$ cat src/rtl/sram_like_arbiter.sv
// ============================================================================
// Module   : sram_like_arbiter
// Brief    : Two-master (inst/data) to one-slave SRAM-like bus arbiter, one
//            outstanding transaction. Define ARB_ROUND_ROBIN_EN for tie
//            alternation; default build gives the data side fixed priority.
// Revision : 1.0 - initial release
// ============================================================================
`default_nettype none

module sram_like_arbiter (
    input  logic        clk,
    input  logic        resetn,
    input  logic        i_req,
    input  logic [31:0] i_addr,
    output logic        i_addr_ok,
    output logic        i_data_ok,
    output logic [31:0] i_rdata,
    input  logic        d_req,
    input  logic        d_wr,
    input  logic [1:0]  d_size,
    input  logic [31:0] d_addr,
    input  logic [31:0] d_wdata,
    output logic        d_addr_ok,
    output logic        d_data_ok,
    output logic [31:0] d_rdata,
    output logic        m_req,
    output logic        m_wr,
    output logic [1:0]  m_size,
    output logic [31:0] m_addr,
    output logic [31:0] m_wdata,
    input  logic        m_addr_ok,
    input  logic        m_data_ok,
    input  logic [31:0] m_rdata
);

    typedef enum logic [1:0] {
        IDLE = 2'd0,
        ADDR = 2'd1,
        DATA = 2'd2
    } state_t;

    state_t state_q, state_d;
    logic   owner_q, owner_d;

    logic   w_any_req;
    logic   w_winner;
    logic   w_owner;
    logic   w_issue;
    logic   w_addr_hs;
    logic   w_data_hs;

    assign w_any_req = i_req | d_req;

`ifdef ARB_ROUND_ROBIN_EN
    logic last_served_q, last_served_d;

    // On a tie the side that was not served last wins; a lone requester always wins.
    always_comb begin
        w_winner = d_req;
        if (i_req && d_req) begin
            w_winner = ~last_served_q;
        end
    end

    assign last_served_d = w_addr_hs ? w_owner : last_served_q;

    always_ff @(posedge clk or negedge resetn) begin
        if (!resetn) begin
            last_served_q <= 1'b1;
        end else begin
            last_served_q <= last_served_d;
        end
    end
`else
    assign w_winner = d_req;
`endif

    assign w_owner = (state_q == IDLE) ? w_winner : owner_q;

    // resetn gating keeps every handshake quiet while reset is held, even with requests pending.
    assign w_issue   = resetn && (((state_q == IDLE) && w_any_req) || (state_q == ADDR));
    assign w_addr_hs = w_issue && m_addr_ok;
    assign w_data_hs = resetn && m_data_ok && ((state_q == DATA) || w_addr_hs);

    assign m_req   = w_issue;
    assign m_wr    = w_owner & d_wr;
    assign m_size  = w_owner ? d_size  : 2'b10;
    assign m_addr  = w_owner ? d_addr  : i_addr;
    assign m_wdata = w_owner ? d_wdata : 32'd0;

    assign i_addr_ok = w_addr_hs & ~w_owner;
    assign d_addr_ok = w_addr_hs &  w_owner;
    assign i_data_ok = w_data_hs & ~w_owner;
    assign d_data_ok = w_data_hs &  w_owner;
    assign i_rdata   = m_rdata;
    assign d_rdata   = m_rdata;

    always_comb begin
        state_d = state_q;
        owner_d = owner_q;
        case (state_q)
            IDLE: begin
                if (w_any_req) begin
                    owner_d = w_winner;
                    if (!m_addr_ok) begin
                        state_d = ADDR;
                    end else if (!m_data_ok) begin
                        state_d = DATA;
                    end
                end
            end
            ADDR: begin
                if (m_addr_ok) begin
                    state_d = m_data_ok ? IDLE : DATA;
                end
            end
            DATA: begin
                if (m_data_ok) begin
                    state_d = IDLE;
                end
            end
            default: begin
                state_d = IDLE;
            end
        endcase
    end

    always_ff @(posedge clk or negedge resetn) begin
        if (!resetn) begin
            state_q <= IDLE;
            owner_q <= 1'b1;
        end else begin
            state_q <= state_d;
            owner_q <= owner_d;
        end
    end

endmodule

`default_nettype wire

$ cat config.mk
export PLATFORM = asap7
export DESIGN_NAME = sram_like_arbiter
export DESIGN_NICKNAME = d
export VERILOG_FILES = /design/src/rtl/sram_like_arbiter.sv
export SDC_FILE = /design/constraint.sdc
export NUM_CORES = 1
export LEC_CHECK = 0
export BUFFER_PORTS_ARGS = -buffer_cell BUFx2_ASAP7_75t_R
export CAP_MARGIN = 20
export CORE_AREA = 1 1 9.2 9.4
export CORNER = BC
export CTS_BUF_LIST = BUFx2_ASAP7_75t_R BUFx4_ASAP7_75t_R BUFx8_ASAP7_75t_R
export CTS_CLUSTER_SIZE = 24
export DETAILED_ROUTE_END_ITERATION = 8
export DIE_AREA = 0 0 10.2 10.4
export PLACE_DENSITY = 0.81
export SETUP_SLACK_MARGIN = 20.0
export SYNTH_ARGS = -nofsm -noshare
export SYNTH_HDL_FRONTEND = slang
export SYNTH_SLANG_ARGS = --single-unit
$ cat constraint.sdc
# times in ps, capacitances in fF
create_clock -name clk -period 180 [get_ports clk]
set_clock_uncertainty 5 [all_clocks]
set_input_delay 9 -clock clk [delete_from_list [all_inputs] [get_ports clk]]
set_output_delay 9 -clock clk [all_outputs]
set_load 1 [all_outputs]
==> flow_summary.ini, run 1 <==
[status]
status = finished with violations
violations = setup timing

[grt]
grt_first_pass_wirelength_mm = 1.08
m2_usage_pct = 13.4
overflow = 0
gr-usage-m4_pct = 3.66
grt_use_total_pct = 7.91
grtUsagem3_pct = 14.0
grt_max_degree = 19
busiest_layer = M3
grt_pass1_vias = 2276

[power_and_ir_drop]
vdd_drop_max_mv = 2.25
leakagePower_nw = 23.0
swShare_pct = 33.8
switchingPower_w = 0.000191
finalPower_w = 0.000565
combPwrFrac_pct = 87.7
pwr-share-clk_pct = 7.4
internal_power_w = 0.000374
powerDensity_nw_per_um2 = 17200
seqPwrFrac_pct = 4.8

[drt]
post-route-drc-count = 0
finalWirelength_um = 725
via_per_inst = 5.81
routedWlPerCell_um = 1.87
final_antenna_net_count = 0
dr.pass1.iters = 3
drt_iter0_drc = 54
vias = 2256

[layout]
drive_gt1_share_pct = 84.5
fin_cells = 388
diodes = 0
fillers = 356
areaGrowthSynthToFinish_pct = 76.0
final_common_cell = BUFx2
final_cell_mix = BUFx2 (131), BUFx3 (49), AO21x1 (33), OA21x2 (32), AND2x2 (25)
fin_nets = 466

[setup_path]
critical_path.max_fanout = 13
startpoint_type = flop
r2r-end = owner_q$_DFFE_PN1P_
r2r_setup_slack_ps = 36
critPathCaptureType = output pin
regToRegStartpoint = state_q[1]$_DFFE_PN0P_
required_ps = 166
rr_worst_depth = 4
arrival_ps = 176
path_class = flop to output pin

[synthesis]
ys_ff_latch = 3
synth_area_per_cell_um2 = 0.0922
ys_types = 19
synth_warnings = 1
synth_cells = 202
ys_seq_area_share_pct = 6.10
netlist_area_um2 = 18.6

[place]
place_congestion = 0.583
io_buffer_count = 176
placed_cells = 371
place_hpwl_um = 608

[cts]
cts_buffer_depth = 2
cts_root_buf = BUFx2
clock_sinks = 3
clk_pin_slew_worst_paths_ps = 7
cts_tree = done
numCtsBuffers = 3
h-tree-depth = 1
clk_latency_ps = 25

[hold_path]
whs_endpoint = state_q[0]$_DFFE_PN0P_
min_delay_path_depth = 3
hold_start = m_addr_ok
hold_class = primary input to flop

[floorplan]
dieArea_um2 = 106
start_util_pct = 28.2
core.rowCount = 30
core_um2 = 66.0
ios = 273
dieWidth_um = 10.2
die_h_um = 10.4

[sta]
slew_headroom_pct = 90.5
fin_ws_ps = -9.70
hold_viol_final = 0
min_period_over_period_pct = 105
fin_setup_tns_ps = -513
timing.fmax_mhz = 5270
rsz0062_at_grt = true
finalSetupViolCount = 71
period_needed_ps = 190
tightest_slew_ps = 30.5
slew_viol_final = 0

[flow_run]
maxCapViolations = 0
-- cell families (layout without fill, tap and decap cells) --
| kind of cell | count (synthesis) | in the layout | share of synthesized area, % |
|---|---|---|---|
| DFF | 3 | 3 | 6.10 |
| and+or+nand+nor | 49 | 49 | 24.7 |
| other | 1 | 3 | 0.235 |
| buffers and inverters | 82 | 206 | 34.2 |
| AOI/OAI and AO/OA | 67 | 67 | 34.7 |
-- timing repair --
action | 4_1_cts | 5_1_grt
gates cloned | 2 | 0
setup buffers | 7 | 1
pin swaps | 9 | 2
hold endpoints to repair | 4 | 0
setup endpoints to repair | 71 | 72
resized for setup | 75 | 21
hold buffers | 3 | 0
-- sequential cells by signal, indices dropped and copies added (netlist names) --
name,cells
owner_q,1
state_q,2
-- worst max path at each step --
stage / slack, ps / start / cells past startpoint / to
2_1_floorplan: 15 / state_q[1]$_DFFE_PN0P_ / 7 / m_wdata[10]
3_3_place_gp: 11 / state_q[1]$_DFFE_PN0P_ / 5 / m_wdata[20]
3_5_place_dp: 6 / state_q[1]$_DFFE_PN0P_ / 5 / m_wdata[20]
4_1_cts: -10 / state_q[0]$_DFFE_PN0P_ / 5 / m_wdata[3]
5_1_grt: -16 / state_q[0]$_DFFE_PN0P_ / 6 / m_addr[2]
6_report: -10 / state_q[0]$_DFFE_PN0P_ / 5 / m_wdata[3]
-- worst max-delay path, cell delays in order, from the launching register on --
cell and delay, ps:
DFFASRHQNx1 48, AND3x4 29, OR2x6 25, BUFx12f 16
AND2x2 15, BUFx2 13
-- power groups by stage --
| stage | Clock (W) | Combinational [W] | Sequential [W] |
|---|---|---|---|
| after floorplan | 0 | 0.000267 | 0.0000273 |
| after global placement | 0 | 0.000384 | 0.0000273 |
| after detailed placement | 0 | 0.000388 | 0.0000274 |
| after CTS | 0.0000420 | 0.000482 | 0.0000274 |
| after global routing | 0.0000446 | 0.000516 | 0.0000276 |
| final | 0.0000420 | 0.000496 | 0.0000274 |
-- synth_stat cells --
| cell type | n | area share, % |
|---|---|---|
| BUFx6f | 6 | 4.7 |
| NAND2x1 | 1 | 0.47 |
| AO21x1 | 33 | 15 |
| AND4x1 | 2 | 1.1 |
| AOI221x1 | 1 | 1.1 |
| INVx1 | 3 | 0.70 |
| AND5x1 | 1 | 0.63 |
| NOR2x2 | 1 | 0.78 |
| OR2x2 | 2 | 0.94 |
| AND5x2 | 1 | 1.6 |
| AOI21x1 | 1 | 0.63 |
| BUFx3 | 3 | 1.4 |
| BUFx2 | 70 | 27 |
| NOR2x1 | 2 | 0.94 |
| TIEHIx1 | 1 | 0.23 |
| OA21x2 | 32 | 18 |
| AND3x1 | 3 | 1.4 |
| DFFASRHQNx1 | 3 | 6.1 |
| AND2x2 | 36 | 17 |
-- layout make-up --
cell class / count / area (um^2) / area share [%]
inverter: 3 / 0.131 / 0.400
timing repair buffer: 199 / 17.2 / 52.6
clock buffer: 4 / 0.292 / 0.889
multi-input combinational: 116 / 12.1 / 36.9
tie: 3 / 0.131 / 0.400
tap: 60 / 1.75 / 5.34
sequential: 3 / 1.14 / 3.47
-- metrics by stage --
stage | hold WS [ps] | area, um^2 | setup WS, ps | util, %
floorplan | -21.8 | 18.7 | 15.2 | -
global placement | 6.46 | 28.1 | 10.9 | 42.5
detailed placement | 6.60 | 28.1 | 6.12 | 42.5
CTS | 0.750 | 32.3 | -9.98 | 48.9
global route | 1.21 | 32.8 | -16.5 | 49.6
finish | 1.33 | 32.8 | -9.70 | 49.6
-- layer usage --
layer  vias up  wire [um]  part of all wire (%)
M6           4         16                   2.2
M1         853          -                     -
M3         204        284                    39
M7           -          0                     0
M2         968        190                    26
M5          32        131                    18
M4         195        102                    14
Power figures use the tool's default switching activity.
==> inputs of run 2 (changes only) <==
- CTS_BUF_LIST: BUFx2_ASAP7_75t_R BUFx4_ASAP7_75t_R BUFx8_ASAP7_75t_R -> BUFx4_ASAP7_75t_R
- HOLD_SLACK_MARGIN: not set -> 5.0
==> run 2 against run 1 <==
  * The run still ends with setup timing unresolved
  * Power rose by 9.7%
  * Clock-buffer cell count did not move
  * Routed wire length rose by 8.4%
  * Worst hold slack improved by 5.9 ps
  * Final area rose by 5.6%
  * Critical path depth did not move
  * Maximum frequency fell by 4.7%
  * Register-to-register slack got worse by 17 ps
  * Global-route usage rose by 0.26 points
  * Die area did not move
  * Critical endpoint is now m_wr
==> flow_summary.ini, run 2 (synthesized netlist as in run 1, its figures left out) <==
[cts]
cts_tree = done
cts_root_buf = BUFx4
h-tree-depth = 1
numCtsBuffers = 3
clk_pin_slew_worst_paths_ps = 7
clock_sinks = 3
clk_latency_ps = 33
cts_buffer_depth = 2

[layout]
final_common_cell = BUFx2
multiInputGateArea_um2 = 12.7
drive_gt1_share_pct = 84.8
largest_register_ffs = 2
reg_top3 = state_q (2), owner_q (1)
stdcell_area_um2 = 34.6
final_cell_mix = BUFx2 (146), AO21x1 (33), OA21x2 (32), BUFx6f (28), BUFx3 (27)
fillers = 377
seqCellArea_um2 = 1.14
largest-register = state_q
areaGrowthSynthToFinish_pct = 85.8
fin_nets = 474
diodes = 0

[status]
status = finished with violations
violations = setup timing

[sta]
tightest_slew_ps = 32.6
period_needed_ps = 199
hold_viol_final = 0
min_period_over_period_pct = 111
timing.fmax_mhz = 5020
finalSetupViolCount = 71
fin_ws_ps = -19.1
rsz0062_at_grt = true
slew_headroom_pct = 89.8
slew_viol_final = 0

[floorplan]
die_h_um = 10.4
core.rowCount = 30
core_um2 = 66.0
dieArea_um2 = 106
dieWidth_um = 10.2
start_util_pct = 28.2
ios = 273

[setup_path]
path_cells = AND3x4 -> OR2x6 -> BUFx6f -> AND2x2 -> BUFx2
endpoint = m_wr
crit_buf_inv = 2
r2r_setup_slack_ps = 19
regToRegStartpoint = state_q[1]$_DFFE_PN0P_
startpoint_type = flop
cp-startpoint = state_q[0]$_DFFE_PN0P_
path_class = flop to output pin
r2r-end = state_q[1]$_DFFE_PN0P_
required_ps = 166
critical_path.max_fanout = 8
slowest_stage = DFFASRHQNx1
worstSetupPathDepth = 5
path_delay_family = simple AND/OR/NAND/NOR gates
worst_path_largest_cell_delay_ps = 48
arrival_ps = 185
rr_worst_depth = 6
critPathCaptureType = output pin

[power_and_ir_drop]
leakagePower_nw = 24.9
pwr-share-clk_pct = 10.7
vdd_drop_max_mv = 2.49
internal_power_w = 0.000417
seqPwrFrac_pct = 4.4
switchingPower_w = 0.000204
swShare_pct = 32.8
powerDensity_nw_per_um2 = 17900
combPwrFrac_pct = 84.9

[grt]
grt_first_pass_wirelength_mm = 1.11
grt_max_degree = 19
grt_pass1_vias = 2336
overflow = 0
grt_use_total_pct = 8.17

[drt]
dr.pass1.iters = 2
finalWirelength_um = 786
via_per_inst = 5.99
final_antenna_net_count = 0
routedWlPerCell_um = 1.98
vias = 2371
post-route-drc-count = 0
drt_iter0_drc = 31

[place]
place_hpwl_um = 608
io_buffer_count = 176
placed_area_um2 = 28.1
pre_cts_slack_ps = 6.12
place_congestion = 0.583

[hold_path]
hold_class = primary input to asynchronous set/reset pin

[flow_run]
maxCapViolations = 0
[run 2: final cells by class]
cell class | count | share of cell area (%)
Tap cell | 60 | 5.05
Sequential cell | 3 | 3.29
Inverter | 3 | 0.379
Clock buffer | 4 | 1.18
Timing Repair Buffer | 207 | 53.1
Multi-Input combinational cell | 116 | 36.6
Tie cell | 3 | 0.379
[run 2: how the worst min path moves through the flow]
stage          startpoint                endpoint  slack (ps)  depth (start not counted)
3_5_place_dp       resetn     owner_q$_DFFE_PN1P_           7                          1
5_1_grt            resetn  state_q[1]$_DFFE_PN0P_           7                          4
3_3_place_gp       resetn     owner_q$_DFFE_PN1P_           6                          1
6_report           resetn  state_q[1]$_DFFE_PN0P_           7                          4
4_1_cts            resetn  state_q[1]$_DFFE_PN0P_           6                          4
2_1_floorplan      resetn     owner_q$_DFFE_PN1P_         -22                          0
[run 2: power by group through the flow]
stage | clock network (W) | logic, W | registers, W
global route | 0.0000696 | 0.000545 | 0.0000276
floorplan | 0 | 0.000267 | 0.0000273
detailed placement | 0 | 0.000388 | 0.0000274
CTS | 0.0000662 | 0.000473 | 0.0000274
finish | 0.0000661 | 0.000527 | 0.0000273
global placement | 0 | 0.000384 | 0.0000273
[run 2: worst register-to-register path: stages (launching register included)]
cell and delay [ps]:
DFFASRHQNx1 49, BUFx3 22, AND2x4 15, AOI221x1 16
BUFx3 17, BUFx3 12, AND2x4 13
[run 2: timing repair]
| action | 4_1_cts | 5_1_grt |
|---|---|---|
| hold endpoints to repair | 6 | 0 |
| gates cloned | 3 | 2 |
| pin swaps | 8 | 11 |
| setup buffers | 7 | 0 |
| endpoints found under the setup margin | 72 | 73 |
| resized for setup | 55 | 52 |
| hold buffers | 9 | 0 |
[run 2: routing by layer]
layer | GRT usage (%) | wire, um
M3 | 14.9 | 330
M4 | 3.58 | 107
M2 | 13.4 | 202
M7 | 0 | 0
M5 | 7.57 | 129
M6 | 1.96 | 16
[run 2: stage by stage]
step / hold slack (ps) / instances / TNS (ps) / util (%) / power, W
2_1_floorplan: -21.8 / 204 / 0 / - / 0.000294
3_3_place_gp: 6.46 / 371 / 0 / 42.5 / 0.000411
3_5_place_dp: 6.60 / 371 / 0 / 42.5 / 0.000415
4_1_cts: 6.13 / 394 / -1143 / 49.3 / 0.000566
5_1_grt: 7.45 / 396 / -1588 / 52.4 / 0.000642
6_report: 7.27 / 396 / -1155 / 52.4 / 0.000620
==> inputs of run 3 (changes only) <==
- CTS_BUF_LIST: BUFx4_ASAP7_75t_R -> BUFx16f_ASAP7_75t_R
==> run 3 against run 2 <==
  * The run still ends with setup timing unresolved
  * Register-to-register slack improved by 21 ps
  * Routed wire length increased by 0.51%
  * Worst hold slack improved by 0.62 ps
  * Sequential share of layout area decreased by 0.086 points
  * Clock power increased to 2.7 times the previous value
  * Die area unchanged
  * Setup slack improved by 7.5 ps
  * Critical path depth increased by 1
  * Critical endpoint is now m_addr[17]
  * Largest cell class unchanged
==> flow_summary.ini, run 3 (synthesized netlist as in run 1, its figures left out) <==
[grt]
overflow = 0
grt_max_degree = 19
grt_first_pass_wirelength_mm = 1.13
grt_pass1_vias = 2311
grt_use_total_pct = 8.25

[drt]
via_per_inst = 6.01
m4_wirelength_um = 104
dr.pass1.iters = 2
finalWirelength_um = 790
drt-m2-wl_um = 201
drt_iter0_drc = 44
routedWlPerCell_um = 2.02
vias = 2348
post-route-drc-count = 0
wl_m3_um = 339
final_antenna_net_count = 0

[cts]
clk_pin_slew_worst_paths_ps = 5
cts_root_buf = BUFx16f
clk_latency_ps = 26
cts_buffer_depth = 2
clock_sinks = 3
cts_tree = done
h-tree-depth = 1
numCtsBuffers = 3

[setup_path]
regToRegStartpoint = state_q[1]$_DFFE_PN0P_
path_cells = AOI21x1 -> BUFx6f -> NOR2x2 -> BUFx6f -> AO21x1 -> BUFx3
path_class = flop to output pin
critPathCaptureType = output pin
crit_top_cell = BUFx6f
critical_path.max_fanout = 15
arrival_ps = 178
required_ps = 166
slowest_stage = DFFASRHQNx1
worst_path_largest_cell_delay_ps = 48
r2r_setup_slack_ps = 40
cp-startpoint = state_q[0]$_DFFE_PN0P_
endpoint = m_addr[17]
rr_worst_depth = 4
r2r-end = state_q[1]$_DFFE_PN0P_
startpoint_type = flop

[layout]
multiInputGateArea_um2 = 12.7
areaGrowthSynthToFinish_pct = 90.8
fillers = 372
drive_gt1_share_pct = 84.3
fin_util_pct = 53.8
final_common_cell = BUFx2
largest-register = state_q
largest_register_ffs = 2
fin_nets = 469
diodes = 0
final_cell_mix = BUFx2 (115), BUFx3 (49), AO21x1 (33), BUFx6f (33), OA21x2 (32)
seqCellArea_um2 = 1.14
reg_top3 = state_q (2), owner_q (1)

[power_and_ir_drop]
combPwrFrac_pct = 72.5
swShare_pct = 29.1
internal_power_w = 0.000533
pwr-share-clk_pct = 23.9
switchingPower_w = 0.000219
finalPower_w = 0.000752
seqPwrFrac_pct = 3.7
leakagePower_nw = 26.4
vdd_drop_max_mv = 4.31
powerDensity_nw_per_um2 = 21100

[floorplan]
core.rowCount = 30
ios = 273
start_util_pct = 28.2
dieArea_um2 = 106
die_h_um = 10.4
dieWidth_um = 10.2
core_um2 = 66.0

[place]
place_congestion = 0.583
io_buffer_count = 176
place_hpwl_um = 608

[sta]
min_period_over_period_pct = 106
tightest_slew_ps = 34.5
fin_setup_tns_ps = -607
fin_hold_ws_ps = 7.89
timing.fmax_mhz = 5220
slew_headroom_pct = 89.2
finalSetupViolCount = 71
period_needed_ps = 192
rsz0062_at_grt = true
fin_ws_ps = -11.6
hold_viol_final = 0
slew_viol_final = 0

[status]
status = finished with violations
violations = setup timing

[hold_path]
hold_class = primary input to flop

[flow_run]
maxCapViolations = 0
run 3: power by group through the flow:
| stage | Sequential [W] | Clock, W | Combinational, W |
|---|---|---|---|
| finish | 0.0000275 | 0.000179 | 0.000545 |
| floorplan | 0.0000273 | 0 | 0.000267 |
| CTS | 0.0000275 | 0.000180 | 0.000486 |
| global route | 0.0000277 | 0.000183 | 0.000564 |
| detailed placement | 0.0000274 | 0 | 0.000388 |
| global placement | 0.0000273 | 0 | 0.000384 |
run 3: final cells by class:
type / instances / share of cell area [%]
Inverter: 3 / 0.369
Clock inverter: 1 / 0.123
Tie cell: 3 / 0.369
Tap cell: 60 / 4.92
Timing Repair Buffer: 202 / 52.5
Multi-Input combinational cell: 116 / 35.8
Clock buffer: 3 / 2.71
Sequential cell: 3 / 3.20
run 3: how the worst min path moves through the flow:
stage          slack (ps)  depth (start not counted)                  end  startpoint
3_3_place_gp            6                          1  owner_q$_DFFE_PN1P_      resetn
6_report                8                          3  owner_q$_DFFE_PN1P_       d_req
2_1_floorplan         -22                          0  owner_q$_DFFE_PN1P_      resetn
3_5_place_dp            7                          1  owner_q$_DFFE_PN1P_      resetn
5_1_grt                 9                          3  owner_q$_DFFE_PN1P_       d_req
4_1_cts                 7                          3  owner_q$_DFFE_PN1P_       d_req
run 3: critical path, delay by kind of cell (launching register included):
family                 cells  cell delay (ps)
DFF                        1               48
and+or+nand+nor            1               14
buffers and inverters      3               51
AOI/OAI and AO/OA          2               34
run 3: metal layers:
metal,GRT usage [%],part of all wire [%],vias up
M1,-,-,859
M4,3.62,13,198
M5,7.13,16,32
M3,15.1,43,227
M2,14.0,25,1032
M6,1.96,2.0,0
M7,0,0,-
run 3: timing repair:
action	4_1_cts	5_1_grt
hold buffers	6	0
endpoints found under the hold margin	6	0
pin swaps	6	5
setup buffers	5	0
gates resized for setup	84	57
gates cloned	4	1
setup endpoints to repair	71	72
run 3: per-stage QoR:
stage | std cells | setup WS (ps) | instance area (um^2)
CTS | 390 | -10.5 | 33.0
global route | 391 | -16.5 | 35.5
global placement | 371 | 10.9 | 28.1
finish | 391 | -11.6 | 35.5
detailed placement | 371 | 6.12 | 28.1
floorplan | 204 | 15.2 | 18.7
